[config.mk]
export PLATFORM = ihp-sg13g2
export DESIGN_NAME = fft_twiddle_seq
export DESIGN_NICKNAME = d
export VERILOG_FILES = /design/src/rtl/fft_merge_pkg.sv /design/src/rtl/fft_twiddle_rom.sv /design/src/rtl/fft_twiddle_seq.sv
export SDC_FILE = /design/constraint.sdc
export NUM_CORES = 1
export LEC_CHECK = 0
export ABC_AREA = 1
export BUFFER_PORTS_ARGS = -buffer_cell sg13g2_buf_2
export CAP_MARGIN = 0
export CORE_AREA = 20 20 202 205
export CTS_CLUSTER_SIZE = 7
export DETAILED_ROUTE_END_ITERATION = 6
export DIE_AREA = 0 0 222 225
export SLEW_MARGIN = 30
export SYNTH_ARGS = -nofsm -noshare
export SYNTH_HDL_FRONTEND = slang
export SYNTH_SLANG_ARGS = --single-unit
[constraint.sdc]
create_clock -name clk -period 1.8 [get_ports clk]
set_input_delay 0.18 -clock clk [delete_from_list [all_inputs] [get_ports clk]]
set_output_delay 0.18 -clock clk [all_outputs]
set_load 0.03 [all_outputs]
[src/rtl/fft_merge_pkg.sv]
// Shared types and twiddle generation for the radix-4 DIT merge datapath.
// Elaboration-time only: nothing here is clocked.
// Twiddles are computed in Q30 integer arithmetic, then rounded to the requested width.
package fft_merge_pkg;

  localparam int N_LOG2_DEF = 6;
  localparam int N_QTR      = (1 << N_LOG2_DEF) / 4;
  localparam int TWID_MAX_W = 30;

  // 2*pi in Q30
  localparam longint PI2_Q30 = 64'sd6746518852;

  typedef enum logic {IDLE, RUN} seq_state_e;

  typedef struct packed {
    logic signed [TWID_MAX_W-1:0] r;
    logic signed [TWID_MAX_W-1:0] i;
  } twid_t;

  // Round a non-negative Q30 magnitude to Q1.(w-1), saturating +1.0 to the largest code
  function automatic longint q30_round(input longint v, input int twid_width);
    longint lim;
    longint res;
    lim = (longint'(1) << (twid_width - 1)) - 1;
    res = (v + (longint'(1) << (30 - twid_width))) >>> (31 - twid_width);
    if (res > lim) res = lim;
    if (res < 0) res = 0;
    return res;
  endfunction

  // Entry idx of the N-point table {cos(2*pi*idx/N), -sin(2*pi*idx/N)}.
  // Sine/cosine come from a Taylor series over the first quadrant only;
  // the other quadrants are mirrored so every entry is sign-symmetric.
  function automatic twid_t gen_twiddle(input int n_log2, input int twid_width, input int idx);
    twid_t  res;
    int     qtr;
    int     quad;
    int     rem;
    longint x;
    longint x2;
    longint s;
    longint c;
    longint ts;
    longint tc;
    longint sq;
    longint cq;
    qtr  = 1 << (n_log2 - 2);
    quad = idx / qtr;
    rem  = idx % qtr;
    x    = (PI2_Q30 * rem + (longint'(1) << (n_log2 - 1))) >>> n_log2;
    x2   = (x * x) >>> 30;
    s    = x;
    c    = longint'(1) << 30;
    ts   = s;
    tc   = c;
    for (int j = 1; j <= 10; j++) begin
      ts = -(((ts * x2) >>> 30) / longint'(2 * j * (2 * j + 1)));
      tc = -(((tc * x2) >>> 30) / longint'((2 * j - 1) * (2 * j)));
      s  = s + ts;
      c  = c + tc;
    end
    sq = q30_round(s, twid_width);
    cq = q30_round(c, twid_width);
    case (quad)
      0:       begin res.r = TWID_MAX_W'(cq);  res.i = TWID_MAX_W'(-sq); end
      1:       begin res.r = TWID_MAX_W'(-sq); res.i = TWID_MAX_W'(-cq); end
      2:       begin res.r = TWID_MAX_W'(-cq); res.i = TWID_MAX_W'(sq);  end
      default: begin res.r = TWID_MAX_W'(sq);  res.i = TWID_MAX_W'(cq);  end
    endcase
    return res;
  endfunction

endpackage

[src/rtl/fft_twiddle_rom.sv]
// Twiddle ROM: N entries of {cos, -sin} built at elaboration.
// Latency 1 cycle; output register holds its value while rd_en_i is low.
// No backpressure.
module fft_twiddle_rom
  import fft_merge_pkg::*;
#(
  parameter int N_LOG2     = 6,
  parameter int TWID_WIDTH = 16
) (
  input  logic                         clk,
  input  logic                         rst_n,
  input  logic                         rd_en_i,
  input  logic [N_LOG2-1:0]            addr_i,
  output logic signed [TWID_WIDTH-1:0] b_r_o,
  output logic signed [TWID_WIDTH-1:0] b_i_o
);

  localparam int N = 1 << N_LOG2;

  logic [2*TWID_WIDTH-1:0] rom_w [N];
  logic [2*TWID_WIDTH-1:0] data_q;

  for (genvar g = 0; g < N; g++) begin : g_rom
    localparam twid_t ENT = gen_twiddle(N_LOG2, TWID_WIDTH, g);
    assign rom_w[g] = {ENT.r[TWID_WIDTH-1:0], ENT.i[TWID_WIDTH-1:0]};
  end

  // registered read, updated only for valid addresses so bubbles hold the last twiddle
  always_ff @(posedge clk or negedge rst_n) begin
    if (!rst_n)       data_q <= '0;
    else if (rd_en_i) data_q <= rom_w[addr_i];
  end

  assign b_r_o = data_q[2*TWID_WIDTH-1:TWID_WIDTH];
  assign b_i_o = data_q[TWID_WIDTH-1:0];

endmodule

[src/rtl/fft_twiddle_seq.sv]
// Frame sequencer pairing each branch-major sample with twiddle W_N^(m*k).
// Latency 2 cycles for data, twiddle, flags and frame_err.
// No backpressure: every valid sample is accepted; invalid cycles become bubbles.
module fft_twiddle_seq
  import fft_merge_pkg::*;
#(
  parameter int DATA_WIDTH = 21,
  parameter int TWID_WIDTH = 16,
  parameter int N_LOG2     = 6
) (
  input  logic                         clk,
  input  logic                         rst_n,
  input  logic                         in_valid,
  input  logic                         in_sop,
  input  logic signed [DATA_WIDTH-1:0] in_r,
  input  logic signed [DATA_WIDTH-1:0] in_i,
  output logic                         out_valid,
  output logic                         out_sop,
  output logic                         out_eop,
  output logic signed [DATA_WIDTH-1:0] a_r,
  output logic signed [DATA_WIDTH-1:0] a_i,
  output logic signed [TWID_WIDTH-1:0] b_r,
  output logic signed [TWID_WIDTH-1:0] b_i,
  output logic                         frame_err
);

  localparam logic [N_LOG2-3:0] K_MAX = '1;

  seq_state_e state_q, state_d;
  logic [N_LOG2-3:0] k_q, k_d, cur_k;
  logic [1:0]        m_q, m_d, cur_m;
  logic [N_LOG2-1:0] e_q, e_d, cur_e;
  logic              acc, s0_sop, s0_eop, s0_err;

  logic                         s1_vld_q, s1_sop_q, s1_eop_q, s1_err_q;
  logic signed [DATA_WIDTH-1:0] s1_r_q, s1_i_q;
  logic [N_LOG2-1:0]            s1_e_q;

  logic                         s2_vld_q, s2_sop_q, s2_eop_q, s2_err_q;
  logic signed [DATA_WIDTH-1:0] s2_r_q, s2_i_q;

  // state and counter registers
  always_ff @(posedge clk or negedge rst_n) begin
    if (!rst_n) begin
      state_q <= IDLE;
      k_q     <= '0;
      m_q     <= '0;
      e_q     <= '0;
    end else begin
      state_q <= state_d;
      k_q     <= k_d;
      m_q     <= m_d;
      e_q     <= e_d;
    end
  end

  // acceptance, framing checks and counter advance; an sop always forces n=0
  always_comb begin
    state_d = state_q;
    k_d     = k_q;
    m_d     = m_q;
    e_d     = e_q;
    acc     = 1'b0;
    s0_sop  = 1'b0;
    s0_eop  = 1'b0;
    s0_err  = 1'b0;
    cur_k   = k_q;
    cur_m   = m_q;
    cur_e   = e_q;
    if (in_valid) begin
      if (in_sop) begin
        acc    = 1'b1;
        s0_sop = 1'b1;
        s0_err = (state_q == RUN);
        cur_k  = '0;
        cur_m  = '0;
        cur_e  = '0;
      end else if (state_q == RUN) begin
        acc = 1'b1;
      end else begin
        s0_err = 1'b1;
      end
    end
    if (acc) begin
      s0_eop = (cur_m == 2'd3) && (cur_k == K_MAX);
      if (cur_k == K_MAX) begin
        k_d     = '0;
        m_d     = cur_m + 2'd1;
        e_d     = '0;
        state_d = (cur_m == 2'd3) ? IDLE : RUN;
      end else begin
        k_d     = cur_k + (N_LOG2-2)'(1);
        m_d     = cur_m;
        e_d     = cur_e + N_LOG2'(cur_m);
        state_d = RUN;
      end
    end
  end

  // stage 1: ROM address with data and flags; data holds across bubbles
  always_ff @(posedge clk or negedge rst_n) begin
    if (!rst_n) begin
      s1_vld_q <= 1'b0;
      s1_sop_q <= 1'b0;
      s1_eop_q <= 1'b0;
      s1_err_q <= 1'b0;
      s1_r_q   <= '0;
      s1_i_q   <= '0;
      s1_e_q   <= '0;
    end else begin
      s1_vld_q <= acc;
      s1_sop_q <= s0_sop;
      s1_eop_q <= s0_eop;
      s1_err_q <= s0_err;
      if (acc) begin
        s1_r_q <= in_r;
        s1_i_q <= in_i;
        s1_e_q <= cur_e;
      end
    end
  end

  // stage 2: delayed data and flags, aligned with the ROM read
  always_ff @(posedge clk or negedge rst_n) begin
    if (!rst_n) begin
      s2_vld_q <= 1'b0;
      s2_sop_q <= 1'b0;
      s2_eop_q <= 1'b0;
      s2_err_q <= 1'b0;
      s2_r_q   <= '0;
      s2_i_q   <= '0;
    end else begin
      s2_vld_q <= s1_vld_q;
      s2_sop_q <= s1_sop_q;
      s2_eop_q <= s1_eop_q;
      s2_err_q <= s1_err_q;
      if (s1_vld_q) begin
        s2_r_q <= s1_r_q;
        s2_i_q <= s1_i_q;
      end
    end
  end

  fft_twiddle_rom #(
    .N_LOG2     (N_LOG2),
    .TWID_WIDTH (TWID_WIDTH)
  ) u_rom (
    .clk     (clk),
    .rst_n   (rst_n),
    .rd_en_i (s1_vld_q),
    .addr_i  (s1_e_q),
    .b_r_o   (b_r),
    .b_i_o   (b_i)
  );

  assign out_valid = s2_vld_q;
  assign out_sop   = s2_sop_q;
  assign out_eop   = s2_eop_q;
  assign frame_err = s2_err_q;
  assign a_r       = s2_r_q;
  assign a_i       = s2_i_q;

endmodule

[ihp-sg13g2_excerpts/config.mk]
# Excerpt of ihp-sg13g2/config.mk
# A value set with ?= is a default, which the design's own settings replace.
export DONT_USE_CELLS += \
sg13g2_lgcp_1 \
sg13g2_sighold \
sg13g2_slgcp_1 \
sg13g2_dfrbp_2
export MIN_ROUTING_LAYER    ?= Metal2
export MAX_ROUTING_LAYER    ?= Metal5
[ihp-sg13g2_excerpts/tech.lef]
# Excerpt of ihp-sg13g2/lef/sg13g2_tech.lef
LAYER Metal1
  TYPE ROUTING ;
  DIRECTION HORIZONTAL ;
  PITCH 0.42 ;
  WIDTH 0.16 ;
END Metal1
LAYER Metal2
  TYPE ROUTING ;
  DIRECTION VERTICAL ;
  PITCH 0.48 ;
  WIDTH 0.20 ;
END Metal2
LAYER Metal3
  TYPE ROUTING ;
  DIRECTION HORIZONTAL ;
  PITCH 0.42 ;
  WIDTH 0.20 ;
END Metal3
LAYER Metal4
  TYPE ROUTING ;
  DIRECTION VERTICAL ;
  PITCH 0.48 ;
  WIDTH 0.20 ;
END Metal4
LAYER Metal5
  TYPE ROUTING ;
  DIRECTION HORIZONTAL ;
  PITCH 0.42 ;
  WIDTH 0.20 ;
END Metal5
# Excerpt of ihp-sg13g2/lef/sg13g2_stdcell.lef
SITE CoreSite
  CLASS CORE ;
  SIZE 0.48 BY 3.78 ;
END CoreSite
[ihp-sg13g2_excerpts/setRC.tcl]
# Excerpt of ihp-sg13g2/setRC.tcl
# kohm/um and pF/um, for estimates until the routed wires are extracted.
set_layer_rc -layer Metal2 -resistance 2.53519E-03 -capacitance 1.69121E-04
set_layer_rc -layer Metal3 -resistance 1.54329E-03 -capacitance 1.82832E-04
set_layer_rc -layer Metal4 -resistance 6.31424E-04 -capacitance 1.66454E-04
set_layer_rc -layer Metal5 -resistance 6.84051E-04 -capacitance 8.57431E-05
set_wire_rc -signal -resistance 2.07259E-03 -capacitance 1.73072E-04
set_wire_rc -clock -resistance 2.48603E-03 -capacitance 1.44812E-04
[ihp-sg13g2_excerpts/cells.lib]
/* Excerpt of the cell library that the flow read, with its values unchanged. It holds, for a
   selection of cell families, the type with the most total area after synthesis of the first run.
   It also covers part of the worst setup path after synthesis of the first run. Some of that path's
   arcs have their delay table, in full. Of an arc's conditions, only those that set its delay on
   the path are kept. Further tables are examples, with their first few index points only.
   Everything else is left out. */
/* ihp-sg13g2/lib/sg13g2_stdcell_typ_1p20V_25C.lib */
library (sg13g2_stdcell_typ_1p20V_25C) {
  delay_model : table_lookup;
  capacitive_load_unit (1,pf);
  leakage_power_unit : "1pW";
  time_unit : "1ns";
  voltage_unit : "1V";
  nom_temperature : 25;
  nom_voltage : 1.2;
  operating_conditions (sg13g2_stdcell_typ_1p20V_25C) {
    process : 1;
    temperature : 25;
    voltage : 1.2;
  }
  lu_table_template (TIMING_DELAY_7x7ds1) {
    variable_1 : input_net_transition;
    variable_2 : total_output_net_capacitance;
  }
  power_lut_template (passive_POWER_7x1ds1) {
    variable_1 : input_transition_time;
  }
  cell (sg13g2_dfrbpq_1) {
    area : 48.9888;
    cell_leakage_power : 510.516;
    pin (Q) {
      direction : "output";
      function : "IQ";
    }
    pin (CLK) {
      direction : "input";
      capacitance : 0.00276968;
      internal_power () {
        rise_power (passive_POWER_7x1ds1) {
          index_1 ("0.0186, 0.0966");
          values ( \
            "0.0110468, 0.0106605" \
          );
        }
      }
    }
    pin (D) {
      direction : "input";
      capacitance : 0.00141962;
    }
    pin (RESET_B) {
      direction : "input";
      capacitance : 0.00508666;
    }
    ff (IQ,IQN) {
      clear : "RESET_B'";
      clocked_on : "CLK";
      next_state : "D";
    }
  }
  cell (sg13g2_mux2_1) {
    area : 18.144;
    cell_leakage_power : 246.339;
    pin (X) {
      direction : "output";
      function : "(!S*A0)+(S*A1)";
    }
    pin (A0) {
      direction : "input";
      capacitance : 0.00278055;
    }
    pin (A1) {
      direction : "input";
      capacitance : 0.00288461;
    }
    pin (S) {
      direction : "input";
      capacitance : 0.00505031;
    }
  }
  cell (sg13g2_nand2_1) {
    area : 7.2576;
    cell_leakage_power : 81.2456;
    pin (Y) {
      direction : "output";
      function : "!(A*B)";
    }
    pin (A) {
      direction : "input";
      capacitance : 0.00288593;
    }
    pin (B) {
      direction : "input";
      capacitance : 0.00297812;
    }
  }
  cell (sg13g2_nor2_1) {
    area : 7.2576;
    pin (Y) {
      direction : "output";
      function : "!(A+B)";
      timing () {
        related_pin : "B";
        timing_sense : negative_unate;
        timing_type : combinational;
        cell_fall (TIMING_DELAY_7x7ds1) {
          index_1 ("0.0186, 0.0966, 0.174, 0.3294, 0.6408, 1.263, 2.5074");
          index_2 ("0.001, 0.0234, 0.039, 0.0648, 0.108, 0.18, 0.3");
          values ( \
            "0.0219387, 0.0737406, 0.108211, 0.165142, 0.260506, 0.419373, 0.68405", \
            "0.0431965, 0.119781, 0.157191, 0.215366, 0.310773, 0.469518, 0.734276", \
            "0.0545436, 0.154157, 0.198188, 0.261703, 0.359724, 0.518755, 0.783124", \
            "0.0688692, 0.205559, 0.262306, 0.339533, 0.449556, 0.615191, 0.880689", \
            "0.0873237, 0.280785, 0.358076, 0.459941, 0.597672, 0.790102, 1.0737", \
            "0.10902, 0.384406, 0.495475, 0.63532, 0.822689, 1.06863, 1.40788", \
            "0.131103, 0.515321, 0.67762, 0.882984, 1.14255, 1.48329, 1.92656" \
          );
        }
      }
    }
    pin (A) {
      direction : "input";
      capacitance : 0.00304068;
    }
    pin (B) {
      direction : "input";
      capacitance : 0.00291906;
    }
  }
  cell (sg13g2_o21ai_1) {
    area : 9.072;
    cell_leakage_power : 126.64;
    pin (Y) {
      direction : "output";
      function : "!((A1+A2)*B1)";
      timing () {
        related_pin : "B1";
        timing_sense : negative_unate;
        timing_type : combinational;
        when : "(!A1 * A2)";
        cell_rise (TIMING_DELAY_7x7ds1) {
          index_1 ("0.0186, 0.0966, 0.174, 0.3294, 0.6408, 1.263, 2.5074");
          index_2 ("0.001, 0.0234, 0.039, 0.0648, 0.108, 0.18, 0.3");
          values ( \
            "0.0262113, 0.103863, 0.156151, 0.242507, 0.386914, 0.627693, 1.0289", \
            "0.049992, 0.147256, 0.200681, 0.287231, 0.43188, 0.672791, 1.0747", \
            "0.0625123, 0.18345, 0.241251, 0.329751, 0.474512, 0.715363, 1.11694", \
            "0.0802571, 0.241576, 0.311932, 0.411152, 0.56194, 0.803997, 1.20556", \
            "0.103777, 0.328262, 0.421662, 0.547293, 0.722422, 0.979961, 1.38616", \
            "0.13537, 0.446501, 0.576663, 0.744918, 0.972709, 1.28196, 1.72688", \
            "0.176977, 0.604649, 0.788552, 1.02673, 1.33513, 1.7471, 2.29607" \
          );
        }
      }
    }
    pin (A1) {
      direction : "input";
      capacitance : 0.00337155;
    }
    pin (A2) {
      direction : "input";
      capacitance : 0.0033406;
    }
    pin (B1) {
      direction : "input";
      capacitance : 0.00320963;
    }
  }
}
# Word level (Yosys, flattened, before mapping)
# Memory sizes are Yosys's and may differ from the RTL's. A register that Yosys moved wholly into a read port is not among the register bits.
# Index checks and enable logic that the tools add are counted.
# totals
wordCells	46
mem_count	1
reg_bits	111
latch_bits	0
rom_bits	2048
out_inout_bits	78
ram_bits	0
# mem_list
memory	depth	word_bits	read_ports	rd_ports_with_merged_regs	write_ports	line_no	rtl
(name not given)	64	32	1	1	0	fft_twiddle_rom.sv:31	else if (rd_en_i) data_q <= rom_w[addr_i];
# classes
div	0
n_mul	0
eq_ne	2
n_addsub	3
n_reduce_logical	2
bitwise	1
muxes	20
n_lt_le_gt_ge	0
n_shift	0
# ops
operator	count
2-to-1 mux 6 bit	3
2-to-1 mux 4 bit	3
2-to-1 mux 1 bit	11
NOT 6 -> 7 bit	1
adder 6 x 2 -> 6 bit	1
2-to-1 mux 2 bit	3
adder 4 x 1 -> 4 bit (second input constant)	1
== test 4 bit (second input constant)	1
adder 2 x 1 -> 2 bit (second input constant)	1
== test 2 bit (second input constant)	1
logical AND 1 bit	1
logical NOT 1 bit	1

# Logic depth before layout (Yosys ltp)
# Gate-level depths: netlist of the first run.
# logic_depth
word_depth	5
mapped_depth	12
ltp_nobuf	11

# Hierarchy
# A second synthesis of the first run with hierarchy kept.
# hier_totals
hier_cells	753
area_unflattened_um2	12954.6
# by_module_without_submodules
mod	area_per_inst_um2	cells_per_inst	n_inst
fft_twiddle_seq	7821.8	298	1
fft_twiddle_rom	5132.7	455	1

# Worst setup path before layout of the first run
# Ideal clock, no wire load.
# synth_timing
path_type	register -> register
startpoint	register s1_e_q[1]
endpoint	register u_rom.data_q[12]
path_stages_with_launch	12
t_arrival_ns	0.905
setup_ns	0.126
synth_period_minus_slack_ns	1.030
setup_slack_ns	0.770
path_cell_list	dfrbpq_1 -> buf_8 -> inv_8 -> nand2_1 -> buf_8 -> nand2_2 -> nand2_1 -> nand2_1 -> o21ai_1 -> nor2_1 -> nor3_1 -> o21ai_1
# synth_via
elab_chain_cells	1
# synth_rtl
element	line_no	rtl
start, declared	fft_twiddle_seq.sv:37	logic [N_LOG2-1:0] s1_e_q;
start signal, assigned	fft_twiddle_seq.sv:118	s1_e_q <= cur_e;
NOT 6 -> 7 bit (not written as such)	fft_twiddle_rom.sv:31	
end, declared	fft_twiddle_rom.sv:21	logic [2*TWID_WIDTH-1:0] data_q;
# Every way passes these cells.
# A chain may end at the register's enable or synchronous reset.

# Worst setup path in the final report of the first run
# layout_timing
startpoint	register s1_e_q[2]
endpoint	register u_rom.data_q[28]
# The elaborated chain is that of the path after synthesis.

# Cells and area after synthesis of the first run, for the excerpt's cell types
# synth_cells_by_type
cell_type	count	total_area_um2
dfrbpq_1	143	7005.4
mux2_1	84	1524.1
nand2_1	118	856.4
o21ai_1	65	589.7
nor2_1	72	522.5
other types (23)	244	2238.5
all cells	726	12736.6

# Cell delays on the worst setup path before layout of the first run
# Ideal clock, no wire load.
# synth_path_start
path_type	register -> register
launch_clock_arrival_ns	0.0000
# synth_arcs
cell_type	pins	edge_in_out	input_transition_ns	fanout	load_cap_pF	arc_delay_ns	out_arrival_ns
dfrbpq_1	CLK -> Q	rise -> rise	0.0000	1	0.0087	0.1698	0.1698
buf_8	A -> X	rise -> rise	0.0467	8	0.0529	0.0900	0.2597
inv_8	A -> Y	rise -> fall	0.0406	8	0.0286	0.0298	0.2896
nand2_1	A -> Y	fall -> rise	0.0209	1	0.0087	0.0456	0.3352
buf_8	A -> X	rise -> rise	0.0558	9	0.0360	0.0877	0.4229
nand2_2	B -> Y	rise -> fall	0.0328	6	0.0180	0.0759	0.4987
nand2_1	A -> Y	fall -> rise	0.0703	2	0.0059	0.0536	0.5524
nand2_1	A -> Y	rise -> fall	0.0439	3	0.0091	0.0738	0.6262
o21ai_1	B1 -> Y	fall -> rise	0.0770	2	0.0060	0.0646	0.6908
nor2_1	B -> Y	rise -> fall	0.0991	1	0.0030	0.0506	0.7414
nor3_1	B -> Y	fall -> rise	0.0419	1	0.0035	0.1014	0.8427
o21ai_1	A2 -> Y	rise -> fall	0.0876	1	0.0014	0.0619	0.9046
# synth_path_end
t_arrival_ns	0.9046
required_time_ns	1.6741
setup_slack_ns	0.7695

==> results of run 1 <==
-- power groups by stage --
stage / sequential, uW / clock [uW] / combinational [uW]
after floorplan: 5150 / 0 / 592
after global placement: 4920 / 0 / 1310
after detailed placement: 4930 / 0 / 1310
after CTS: 4900 / 3860 / 1370
after global routing: 4940 / 4010 / 1490
final: 4900 / 3820 / 1360
-- synthesized netlist by cell type (all sizes together) (3+ instances only) --
library cell    n  area [um2]
a21o            3        38.1
a21oi          52         477
a22oi          13         141
and2            3        27.2
buf            41         441
dfrbpq        143        7010
inv            52         314
mux2           84        1520
nand2         131         998
nand2b          5        45.4
nand3          28         254
nor2           78         588
nor2b           3        27.2
nor3           16         145
o21ai          65         590
xnor2           3        43.5
-- sequential cells by signal, indices dropped and copies added (netlist names), 2 cells and up --
name	flops
u_rom.data_q	32
m_q	2
a_r	21
s1_i_q	21
s1_e_q	6
s1_r_q	21
e_q	6
k_q	4
a_i	21
-- final cells by class --
type / count / area [um2]
fill: 1892 / 16600
inverter: 52 / 314
multi-input combinational: 490 / 4980
sequential: 143 / 7010
clock inverter: 15 / 81.6
clock buffer: 49 / 1500
timing repair buffer: 240 / 2420
-- repair_timing --
item | in CTS | in global routing
setup endpoints to repair | 0 | 0
setup buffers | 0 | 0
hold endpoints to repair | 37 | 4
hold buffers | 37 | 4
-- worst min-delay path by stage --
stage,start,to
2_1_floorplan,s1_err_q,frame_err
3_3_place_gp,s1_sop_q,out_sop
3_5_place_dp,s1_err_q,frame_err
4_1_cts,in_i[10],s1_i_q[10]
5_1_grt,in_r[14],s1_r_q[14]
6_report,in_r[14],s1_r_q[14]
-- logic make-up after synthesis --
| group | Yosys count | synth area share (%) |
|---|---|---|
| AND/OR/NAND/NOR | 267 | 16.6 |
| flip-flops | 143 | 55.0 |
| AO/OA/AOI/OAI | 135 | 10.0 |
| buffers and inverters | 93 | 5.93 |
| multiplexers | 84 | 12.0 |
| XOR/XNOR | 4 | 0.456 |
-- per-stage QoR --
stage / total power [uW] / utilization, % / hold slack, ps / setup WS (ps) / std cells
final: 10100 / 49.5 / 22.1 / 348 / 989
after global routing: 10400 / 49.5 / 1.68 / 226 / 989
after CTS: 10100 / 49.3 / 2.87 / 356 / 985
after detailed placement: 6240 / 42.7 / 185 / 384 / 884
after global placement: 6230 / 42.7 / 185 / 391 / 884
after floorplan: 5740 / - / 184 / 770 / 726
-- layer usage --
metal / vias up / routed length [um]
Metal2: 2686 / 14700
Metal1: 3054 / -
Metal5: - / 21
Metal3: 119 / 11500
Metal4: 4 / 582
==> results.cfg, run 1 <==
[synth]
ys_warn_count = 1
synth-seq-cells = 143
syn_area_um2 = 12700
syn_avg_cell_area_um2 = 17.5
ys_types = 28
yosysSeqAreaShare_pct = 55.0
synthFlopType = dfrbpq_1
synth_fp_nets = 772
syn_inst = 726

[worst_setup_path]
cp_slowest_cell = dfrbpq_1
startpoint = s1_e_q[2]
crit_path_max_incr_delay_ps = 310
crit_cells = 10
setup.worst_path.end = u_rom.data_q[28]
crit_buf_inv = 3
critPathKind = register to register
cp_max_fo = 8
ff2ff_setup_slack_ps = 350
worst_ep_required_time_ps = 2040
r2r_start = s1_e_q[2]
path_common_cell = o21ai_1
worstSetupEndpointType = register
reg2reg_depth = 10
reg2reg_to = u_rom.data_q[28]
cp-start-kind = register
cp_top_family = buffers and inverters
cp_cell_sequence = buf_1 -> nand2_1 -> inv_1 -> nor2_2 -> inv_2 -> o21ai_1 -> nand2_1 -> o21ai_1 -> nor3_1 -> o21ai_1
worstPathArrival_ps = 1700

[timing]
setup_viol = 0
drv_fanout = 1
finalCriticalPeriod_ps = 1450
timing.fmax_mhz = 689
worstMarginPinSlew_ps = 473
slew_headroom_pct = 81.2
period_share_pct = 80.7
hold_viol = 0
fin_worst_skew_ps = 15.8
rsz0062_at_grt = false
setup_tns_ps = 0
slew_viol_final = 0

[floorplan]
die_w_um = 222
ios = 124
n_tap_cell = 0
core.rowCount = 48
core_area_um2 = 32900
fp.dieH_um = 225
die_area_um2 = 50000
initial_core_util_pct = 38.7

[clock_network]
ctsHtreeMaxLevel = 5
clkLatencyLatePin_ps = 370
clkTransAtPathRegs_ps = 30
tritoncts = built
ctsResizeCount = 0
ctsLongestPathBuffers = 3
cts.sinks = 143
root_buffer = buf_8
numCtsBuffers = 49

[global_route]
grt_use_total_pct = 7.10
antenna_found_initial = 0
grt_first_pass_wirelength_mm = 41.4
gr-total-overflow = 0
metal2_usage_pct = 17.9
grt_max_degree = 17
use_metal4_pct = 0.0174
grt_pass1_vias = 6169
grt.busiest_layer = Metal2
use_metal3_pct = 11.1

[detailed_routing]
drtIter0Drc = 282
via_per_inst = 5.93
firstDrtPassIters = 4
dr_total_vias = 5863
drc_errors = 0
wire_per_inst_um = 27.0
postRouteAntennaNets = 0
routed_wl_mm = 26.7

[final_layout]
nets = 1022
drive_gt1_share_pct = 21.4
num_antenna_cells = 0
final_common_cell = dfrbpq_1
fin_area_um2 = 16300
final_cell_mix = 143 x dfrbpq_1, 131 x buf_2, 118 x nand2_1, 84 x mux2_1, 72 x nor2_1
area_delta_synth_final_pct = 28.0

[placement]
dpl.hpwl_mm = 19.9
gp_congestion = 0.506
numPortBuffers = 123
placed_cell_area_um2 = 14000

[status]
violations = max-fanout violations
status = finished with violations

[pwr]
cellInternalPower_uw = 7950
p_per_area_nw_per_um2 = 618
power_switching_uw = 2130
ir_drop_v = 0.0115
leakage_uw = 1.16
pwr-share-seq_pct = 48.6
sw_frac_of_total_pct = 21.1
clkPwrFrac_pct = 37.9
combPwrFrac_pct = 13.5

[job]
cap_violations = 0

[min_path]
hp-class = input port to register
whs_path_depth = 2
Note: power is estimated with default switching activity, not from simulation.
==> run 2, diff against run 1 <==
clock period = 1.4 ns   (was 1.8 ns; I/O delays follow)
==> results.cfg, run 2 (synthesized netlist as in run 1, its figures left out) <==
[worst_setup_path]
cp_cell_sequence = buf_2 -> nand2_2 -> nand3_1 -> o21ai_1 -> nand2_1 -> o21ai_1 -> nor3_1 -> a21oi_1
worstSetupEndpointType = register
worstPathArrival_ps = 1510
reg2reg_depth = 8
critPathKind = register to register
worst_ep_required_time_ps = 1630
path_common_cell = o21ai_1
cp_slowest_cell = dfrbpq_1
reg2reg_to = u_rom.data_q[23]
ff2ff_setup_slack_ps = 130
cp_max_fo = 8
cp-start-kind = register
r2r_start = s1_e_q[2]
startpoint = s1_e_q[2]
crit_path_max_incr_delay_ps = 300

[timing]
hold_viol = 0
worstMarginPinSlew_ps = 368
setup_viol = 0
finalCriticalPeriod_ps = 1270
drv_fanout = 1
timing.fmax_mhz = 785
slew_headroom_pct = 85.3
setup_tns_ps = 0
rsz0062_at_grt = false
period_share_pct = 90.9
fin_worst_skew_ps = 14.5
slew_viol_final = 0
whs_ps = 73.2

[pwr]
leakage_uw = 1.15
ir_drop_v = 0.0123
p_per_area_nw_per_um2 = 784

[clock_network]
cts.sinks = 143
clkLatencyLatePin_ps = 370
clkTransAtPathRegs_ps = 30
ctsLongestPathBuffers = 3
ctsHtreeMaxLevel = 5
tritoncts = built
root_buffer = buf_8
numCtsBuffers = 49

[final_layout]
final_cell_mix = 141 x dfrbpq_1, 134 x buf_2, 117 x nand2_1, 86 x buf_1, 84 x mux2_1
fin_area_um2 = 16600
drive_gt1_share_pct = 21.5
fillers = 1821
top_register = u_rom.data_q
area_delta_synth_final_pct = 30.0
largest_register_ffs = 32
final_common_cell = dfrbpq_1
num_antenna_cells = 0
nets = 1053

[detailed_routing]
dr_total_vias = 5953
drc_errors = 0
firstDrtPassIters = 4
via_per_inst = 5.84
wl_metal3_mm = 11.8
wl_metal4_um = 570
routed_wl_mm = 26.8
postRouteAntennaNets = 0
drtIter0Drc = 246
wire_per_inst_um = 26.3
metal2_length_mm = 14.4

[floorplan]
ios = 124
core_area_um2 = 32900
die_w_um = 222
fp.dieH_um = 225
die_area_um2 = 50000
initial_core_util_pct = 38.7
n_tap_cell = 0
core.rowCount = 48

[global_route]
grt_first_pass_wirelength_mm = 41.4
antenna_found_initial = 0
grt_pass1_vias = 6215
grt_max_degree = 17
gr-total-overflow = 0
grt_use_total_pct = 7.13

[job]
cap_violations = 0

[placement]
dpl.hpwl_mm = 20.1
placed_cell_area_um2 = 14200
gp_congestion = 0.535
numPortBuffers = 123

[min_path]
hp-class = input port to register
whs_path_depth = 3
hold_end = s1_sop_q
worstHoldStart = in_sop

[status]
status = finished with violations
violations = max-fanout violations
run 2: cell types whose count changed in the layout (fill, tap and decap cells not counted), sizes merged:
cell         before  now
buf             248  276
dlygate4sd3      41   44
run 2: layout make-up:
cell class / count / area (um2) / share of cell area (%)
flip-flops and latches: 143 / 7010 / 42.3
multi-input cells: 490 / 4980 / 30.1
repair buffers: 271 / 2670 / 16.1
clock buffers: 49 / 1500 / 9.08
inverters: 52 / 316 / 1.91
clock inverters: 15 / 81.6 / 0.493
run 2: metal layers:
layer   vias to the layer above  part of all wire [%]  global-route usage [%]
Metal5                        -                  0.18                       0
Metal4                        5                   2.1                 0.00869
Metal3                      110                    44                    11.3
Metal2                     2716                    54                    17.8
Metal1                     3122                     -                       -
run 2: report_power, final:
group          switching [uW]  internal, uW
clock                    1470          3420
combinational            1060           720
sequential                202          6110
total                    2740         10200
run 2: stage by stage:
step                cells  setup slack [ps]  total power, uW  util, %
finish               1020               127            13000     50.3
global route         1020              19.8            13500     50.3
CTS                  1018              50.1            13000     50.2
detailed placement    910              61.3             8050     43.2
global placement      910              73.5             8030     43.2
floorplan             726               370             7380        -
run 2: worst max path at each step:
stage	end	slack [ps]	depth (start not counted)
after detailed placement	u_rom.data_q[12]	60	9
after CTS	u_rom.data_q[18]	50	9
final	u_rom.data_q[23]	130	8
after global routing	u_rom.data_q[18]	20	11
after global placement	u_rom.data_q[12]	70	9
after floorplan	u_rom.data_q[12]	370	11
run 2: repair_timing:
action	4_1_cts	5_1_grt
resized for setup	0	4
setup endpoints to repair	0	14
endpoints found under the hold margin	43	0
setup buffers	0	2
hold buffers	44	0
run 2: critical path: cells and delay by family, from the launching register on:
family | cells | cell delay (ps)
buf+inv | 1 | 200
flops | 1 | 300
simple gates | 4 | 380
compound gates | 3 | 280
==> run 3, diff against run 2 <==
CELL_PAD_IN_SITES_DETAIL_PLACEMENT = 1   (was unset)
CELL_PAD_IN_SITES_GLOBAL_PLACEMENT = 1   (was unset)
HOLD_SLACK_MARGIN = 0.1   (was unset)
PLACE_DENSITY_LB_ADDON = 0.1   (was unset)
==> results.cfg, run 3 (synthesized netlist as in run 1, its figures left out) <==
[timing]
setup_viol = 0
period_share_pct = 92.2
setup_ws_ps = 109
hold_viol = 0
finalCriticalPeriod_ps = 1290
fin_worst_skew_ps = 29.1
slew_viol_final = 0
whs_ps = 176
setup_tns_ps = 0
timing.fmax_mhz = 775
slew_headroom_pct = 89.4
worstMarginPinSlew_ps = 266
drv_fanout = 1

[worst_setup_path]
cp_max_fo = 8
worstPathArrival_ps = 1530
reg2reg_depth = 11
reg2reg_to = u_rom.data_q[27]
worstSetupEndpointType = register
cp-start-kind = register
critPathKind = register to register
ff2ff_setup_slack_ps = 110
worst_ep_required_time_ps = 1640
r2r_start = s1_e_q[0]

[placement]
numPortBuffers = 123
placed_cell_area_um2 = 14200
place_ws_ps = 34.0
dpl.hpwl_mm = 24.3
gp_congestion = 0.494

[global_route]
grt_use_total_pct = 8.62
antenna_found_initial = 0
grt_max_degree = 17
grt_pass1_vias = 6783
grt_first_pass_wirelength_mm = 49.1
gr-total-overflow = 0

[detailed_routing]
drtIter0Drc = 211
wl_metal4_um = 572
wl_metal3_mm = 15.0
via_per_inst = 6.01
wire_per_inst_um = 31.4
metal2_length_mm = 16.5
dr_total_vias = 6132
routed_wl_mm = 32.1
postRouteAntennaNets = 0
drc_errors = 0
firstDrtPassIters = 4

[pwr]
leakage_uw = 1.05
p_per_area_nw_per_um2 = 792
ir_drop_v = 0.00873

[floorplan]
n_tap_cell = 0
fp.dieH_um = 225
ios = 124
core.rowCount = 48
core_area_um2 = 32900
die_w_um = 222
initial_core_util_pct = 38.7
die_area_um2 = 50000

[final_layout]
area_delta_synth_final_pct = 30.2
top_register = u_rom.data_q
fin_area_um2 = 16600
final_common_cell = dfrbpq_1
nets = 1054
fillers = 2167
largest_register_ffs = 32
num_antenna_cells = 0
final_core_util_pct = 50.4
final_cell_mix = 141 x dfrbpq_1, 138 x buf_2, 118 x nand2_1, 85 x buf_1, 84 x mux2_1
drive_gt1_share_pct = 21.4

[clock_network]
tritoncts = built
cts.sinks = 143
ctsHtreeMaxLevel = 5
root_buffer = buf_8
ctsLongestPathBuffers = 3
clkLatencyLatePin_ps = 380
numCtsBuffers = 49
clkTransAtPathRegs_ps = 30

[min_path]
hp-class = input port to async pin

[job]
cap_violations = 0

[status]
violations = max-fanout violations
status = finished with violations
## run 3: how the worst max path moves through the flow
stage / startpoint / cells past startpoint / slack (ps) / endpoint
floorplan: s1_e_q[1] / 11 / 370 / u_rom.data_q[12]
global placement: s1_e_q[1] / 10 / 40 / u_rom.data_q[26]
detailed placement: s1_e_q[1] / 10 / 30 / u_rom.data_q[26]
CTS: s1_e_q[1] / 7 / 40 / u_rom.data_q[23]
global route: s1_e_q[1] / 10 / -2 / u_rom.data_q[21]
finish: s1_e_q[0] / 11 / 110 / u_rom.data_q[27]
## run 3: worst max-delay path: stages (launching register included)
cell	delay (ps)
dfrbpq_1	180
buf_4	110
buf_1	120
nand2_2	130
nand2_1	90
inv_1	60
nand2_1	80
o21ai_1	130
o21ai_1	110
a21oi_1	50
nand2_1	60
nand2_1	50
## run 3: metal layers
metal   track usage [%]  vias to the layer above  part of all wire [%]
Metal5                0                        -                     0
Metal4            0.130                        0                   1.8
Metal3             14.4                       74                    47
Metal2             20.6                     2930                    51
Metal1                -                     3128                     -
## run 3: power by group
| part | switching [uW] | total [uW] | internal, uW |
|---|---|---|---|
| Sequential | 214 | 6320 | 6100 |
| Clock | 1530 | 4950 | 3420 |
| Combinational | 1140 | 1860 | 724 |
## run 3: repair_timing
action | CTS | global route
gates resized for setup | 0 | 4
setup buffers | 0 | 1
endpoints found under the hold margin | 45 | 0
hold buffers | 45 | 0
setup endpoints to repair | 0 | 11
## run 3: layout make-up
cell class / instances / area, um2 / area share [%]
clock buffers: 49 / 1500 / 9.07
flip-flops and latches: 143 / 7010 / 42.3
multi-input cells: 490 / 4980 / 30.1
clock inverters: 15 / 81.6 / 0.492
inverters: 52 / 314 / 1.89
repair buffers: 272 / 2690 / 16.2
## run 3: stage by stage
stage          cells  power (uW)
5_1_grt         1021       13600
6_report        1021       13100
3_3_place_gp     911        8090
3_5_place_dp     911        8130
2_1_floorplan    726        7380
4_1_cts         1020       13200
